## config.mk

```make
export PLATFORM = asap7
export DESIGN_NAME = gf277_inverse
export DESIGN_NICKNAME = d
export VERILOG_FILES = /design/src/rtl/gf277_inverse.sv
export SDC_FILE = /design/constraint.sdc
export NUM_CORES = 1
export LEC_CHECK = 0
export BUFFER_PORTS_ARGS = -buffer_cell BUFx2_ASAP7_75t_R
export CAP_MARGIN = 5
export CORE_MARGIN = 0.75
export CORE_UTILIZATION = 65
export CORNER = BC
export DETAILED_ROUTE_END_ITERATION = 6
export MAX_ROUTING_LAYER = M5
export PLACE_DENSITY = 0.84
export SLEW_MARGIN = 40
export SYNTH_ARGS = -nofsm -noshare
export SYNTH_HDL_FRONTEND = slang
export SYNTH_SLANG_ARGS = --single-unit
export TNS_END_PERCENT = 10
```

## constraint.sdc

```tcl
# times in ps, capacitances in fF
create_clock -name clk -period 1580 [get_ports clk]
set_input_delay 0 -clock clk [delete_from_list [all_inputs] [get_ports clk]]
set_output_delay 0 -clock clk [all_outputs]
set_load 0.5 [all_outputs]
```

## src/rtl/gf277_inverse.sv

```systemverilog
// Fermat inverse in GF(277): a^275 mod 277 by MSB-first square-and-multiply,
// one Barrett-reduced modular multiply per clock.
module gf277_inverse (
    input  logic       clk,
    input  logic       rst_n,
    input  logic       in_valid,
    output logic       in_ready,
    input  logic [8:0] din_a,
    output logic       out_valid,
    input  logic       out_ready,
    output logic [8:0] dout_inv,
    output logic       dout_zero
);

    localparam logic [1:0] IDLE = 2'd0;
    localparam logic [1:0] SQR  = 2'd1;
    localparam logic [1:0] MUL  = 2'd2;
    localparam logic [1:0] DONE = 2'd3;

    localparam logic [8:0]  EXP   = 9'd275;
    localparam logic [8:0]  MOD9  = 9'd277;
    localparam logic [17:0] MOD18 = 18'd277;
    localparam logic [18:0] MU    = 19'd946;

    logic [1:0] state;
    logic [8:0] r;
    logic [8:0] a;
    logic [3:0] idx;

    logic [8:0]  mul_b;
    logic [16:0] prod;
    logic [8:0]  q_est;
    logic [17:0] rem0;
    logic [17:0] rem1;
    logic [17:0] rem2;
    logic [8:0]  mul_res;
    logic        last_step;

    assign in_ready  = (state == IDLE);
    assign out_valid = (state == DONE);
    assign last_step = (idx == 4'd0);

    // Barrett estimate undershoots the true quotient by at most two.
    always_comb begin
        mul_b   = (state == MUL) ? a : r;
        prod    = {8'b0, r} * {8'b0, mul_b};
        q_est   = 9'((19'(prod[16:8]) * MU) >> 10);
        rem0    = {1'b0, prod} - 18'(q_est) * MOD18;
        rem1    = (rem0 >= MOD18) ? rem0 - MOD18 : rem0;
        rem2    = (rem1 >= MOD18) ? rem1 - MOD18 : rem1;
        mul_res = 9'(rem2);
    end

    always_ff @(posedge clk or negedge rst_n) begin
        if (!rst_n) begin
            state     <= IDLE;
            r         <= 9'd0;
            a         <= 9'd0;
            idx       <= 4'd0;
            dout_inv  <= 9'd0;
            dout_zero <= 1'b0;
        end else begin
            unique case (state)
                IDLE: begin
                    if (in_valid) begin
                        a     <= (din_a >= MOD9) ? din_a - MOD9 : din_a;
                        r     <= 9'd1;
                        idx   <= 4'd8;
                        state <= SQR;
                    end
                end
                SQR: begin
                    r <= mul_res;
                    if (EXP[idx]) begin
                        state <= MUL;
                    end else if (last_step) begin
                        state     <= DONE;
                        dout_inv  <= mul_res;
                        dout_zero <= (a == 9'd0);
                    end else begin
                        idx <= idx - 4'd1;
                    end
                end
                MUL: begin
                    r <= mul_res;
                    if (last_step) begin
                        state     <= DONE;
                        dout_inv  <= mul_res;
                        dout_zero <= (a == 9'd0);
                    end else begin
                        idx   <= idx - 4'd1;
                        state <= SQR;
                    end
                end
                DONE: begin
                    if (out_ready) begin
                        state <= IDLE;
                    end
                end
                default: state <= IDLE;
            endcase
        end
    end

endmodule

```

==> qor.txt <==
status: complete, no violations
critical path data arrival time: 1543 ps
Routed Antenna Nets: 0
post-synthesis cell count: 1079
Clk pin slew, worst setup/hold paths: 16 ps
Period minus WS final: 1516 ps
Slowest cell on crit path: FAx1
pin count of the biggest net entering global routing: 35
utilization after layout: 69.61%
kind of end point of the critical path: flip-flop
sequential area share after synthesis: 10.15%
Syn Area/Cell: 0.1177 um^2
dpl cell area: 130.0 um^2
Nets: 1227
Area Growth Syn to Fin: 5.143%
global route overflow: 0
Remaining DRCs: 0
H-tree Lvls: 2
DRT Wirelength: 2.291 mm
FMAX: 659.5 MHz
Max FO, Critical Path: 19
FF+latch count, synth: 34
Clk Tree Root Cell: BUFx4
Max-slew headroom: 50.11%
Tcrit/Tclk final: 95.97%
Design Area, Final: 133.5 um^2
post-synthesis cell area: 127.0 um^2
CTS tree: done
Min-Delay Path Depth: 5
die area: 239.6 um^2
CP dominant cell by count: FAx1
dominant delay contributor by cell family on the critical path: adder cells
dpl hpwl: 1.864 mm
number of global-route vias before repair: 8245
CTS Buf Count: 5
top cell type's share of synthesized area: 12.05%
Max Root-Sink Buffers: 2
wire per inst: 1.846 um
Initial Utilization: 66.20%
slowest stage delay, CP: 98 ps
fin. max-slew vios: 0
global-route wire length before repair: 3.756 mm
diodes inserted: 0
Critical Path RT: 1607 ps
worst hold path class: input port to flip-flop
Synth async-reset ratio: 100.0%
number of max-cap violations: 0
DRT iter0 DRCs: 220
RSZ-0062 raised after global routing: false
Yosys cell types: 55
I/O Buffers: 24
All-Layer GR Usage: 14.90%
Sum Neg Setup Slack: 0 ps
Synth area leader: FAx1
final setup fails: 0
final hold violations: 0
Die X: 15.48 um
RePlAce Congestion: 0.6323
IO Count: 25
synth top area cells: FAx1 12%, XNOR2x2 12%, DFFASRHQNx1 10%, NOR2x1 7.4%, XOR2x2 5.2%
Worst-Margin Slew: 159.7 ps
synth warn: 1
Fin Clk Skew: 2.715 ps
CP Depth: 46
Pre-antenna DRT Iters: 4
Site Rows: 51
r2r worst-path depth: 46
top_reg_cell synth: DFFASRHQNx1
clock sinks: 34
CP Class: flip-flop to flip-flop
flop-to-flop setup slack: 64 ps
CP bufs+invs: 6
share of cells above drive strength 1: 36.44%
Clk Latency, worst-skew pair: 41 ps
Core Box Area: 191.8 um^2
via count: 9184
vias per std cell: 7.400
Die Ht: 15.48 um
# resized after CTS: 0
startpoint types: flip-flop
[per-stage QoR]
step	instances	setup slack, ps	hold WS [ps]
after floorplan	1112	157.5	-16.90
after global placement	1201	47.40	9.940
after detailed placement	1201	31.30	9.588
after CTS	1229	25.24	0.009971
after global routing	1241	10.56	0.4303
final	1241	63.68	0.6776
[routing by layer]
layer	wire [um]	share of wire, %	global-route usage (%)
M7	0	0	-
M5	25	1.1	1.194
M3	1261	55	25.79
M4	186	8.1	0.7036
M2	817	36	27.11
M6	0	0	-
[layout by cell type (no fill, tap or decap), types with 8 or more instances in the layout]
| cell | instances |
|---|---|
| OAI21x1 | 21 |
| OR3x1 | 33 |
| BUFx3 | 23 |
| OA211x2 | 15 |
| AND2x2 | 48 |
| AND3x1 | 50 |
| DFFASRHQNx1 | 34 |
| MAJx2 | 26 |
| INVx1 | 146 |
| NAND2x1 | 50 |
| XNOR2x1 | 8 |
| AND4x1 | 17 |
| AOI211x1 | 9 |
| AOI21x1 | 23 |
| OR4x1 | 16 |
| NOR2x1 | 108 |
| BUFx2 | 46 |
| NAND3x1 | 8 |
| AO221x1 | 8 |
| XNOR2x2 | 92 |
| XOR2x2 | 41 |
| OR2x2 | 46 |
| FAx1 | 75 |
| OA21x2 | 36 |
| AO21x1 | 52 |
| TIEHIx1 | 34 |
[final timing paths]
check,from,end
max in group asynchronous,rst_n,dout_inv[5]
hold / removal,out_ready,state[0]
setup reg to reg,state[1],r[0]
hold reg to reg,a[4],a[4]
min in group asynchronous,rst_n,idx[3]
setup / recovery,state[1],r[0]
[cell usage after synthesis (all sizes together) (7+ instances only)]
cell type	instances
OR2	46
AO221	8
XOR2	41
BUF	49
NAND2	51
NAND3	8
OR3	34
FA	75
INV	153
AO21	55
MAJ	26
AND3	50
AOI211	9
AND2	50
AND4	18
NOR2	108
AOI22	7
DFFASRHQN	34
XNOR2	100
OAI21	21
AOI21	23
OA21	36
OA211	15
OR4	16
[registers in the layout (all words and copies together), names as in the netlist]
register,flops
dout_zero,1
r,9
state,2
dout_inv,9
idx,4
a,9
[what timing repair did]
item	4_1_cts	5_1_grt
setup buffers	0	11
hold endpoints to repair	46	3
endpoints found under the setup margin	0	18
hold buffers	21	1
[worst reg2reg max path: cells and delay by family, from the launching register on]
family,cells,stage delay [ps]
AO/OA/AOI/OAI,9,219
flip-flops,1,49
adder cells (fa/ha/maj),11,560
XOR/XNOR,10,276
buffers and inverters,6,133
AND/OR/NAND/NOR,10,266
[cell type report]
class                      instances  area (um^2)
clock buffer                       7       0.9769
fill                             970        58.31
inverter                         153        6.955
multi-input combinational        842        102.9
sequential                        34        12.89
tap                              102        2.974
tie                               34        1.487
timing repair buffer              69        5.365
[cell families (layout without fill, tap and decap cells)]
| group | count (synthesis) | in the layout | share of synthesized area (%) |
|---|---|---|---|
| simple gates | 390 | 390 | 28.35 |
| compound gates | 210 | 210 | 20.02 |
| buf+inv | 202 | 229 | 8.805 |
| other cells | 1 | 34 | 0.03444 |
| flops | 34 | 34 | 10.15 |
| xor+xnor | 141 | 141 | 17.90 |
| fa+ha+maj | 101 | 101 | 14.74 |
Power is left out: the tool's default activity adds up to more than one toggle a clock period on the data nets, which glitch-free logic cannot reach.
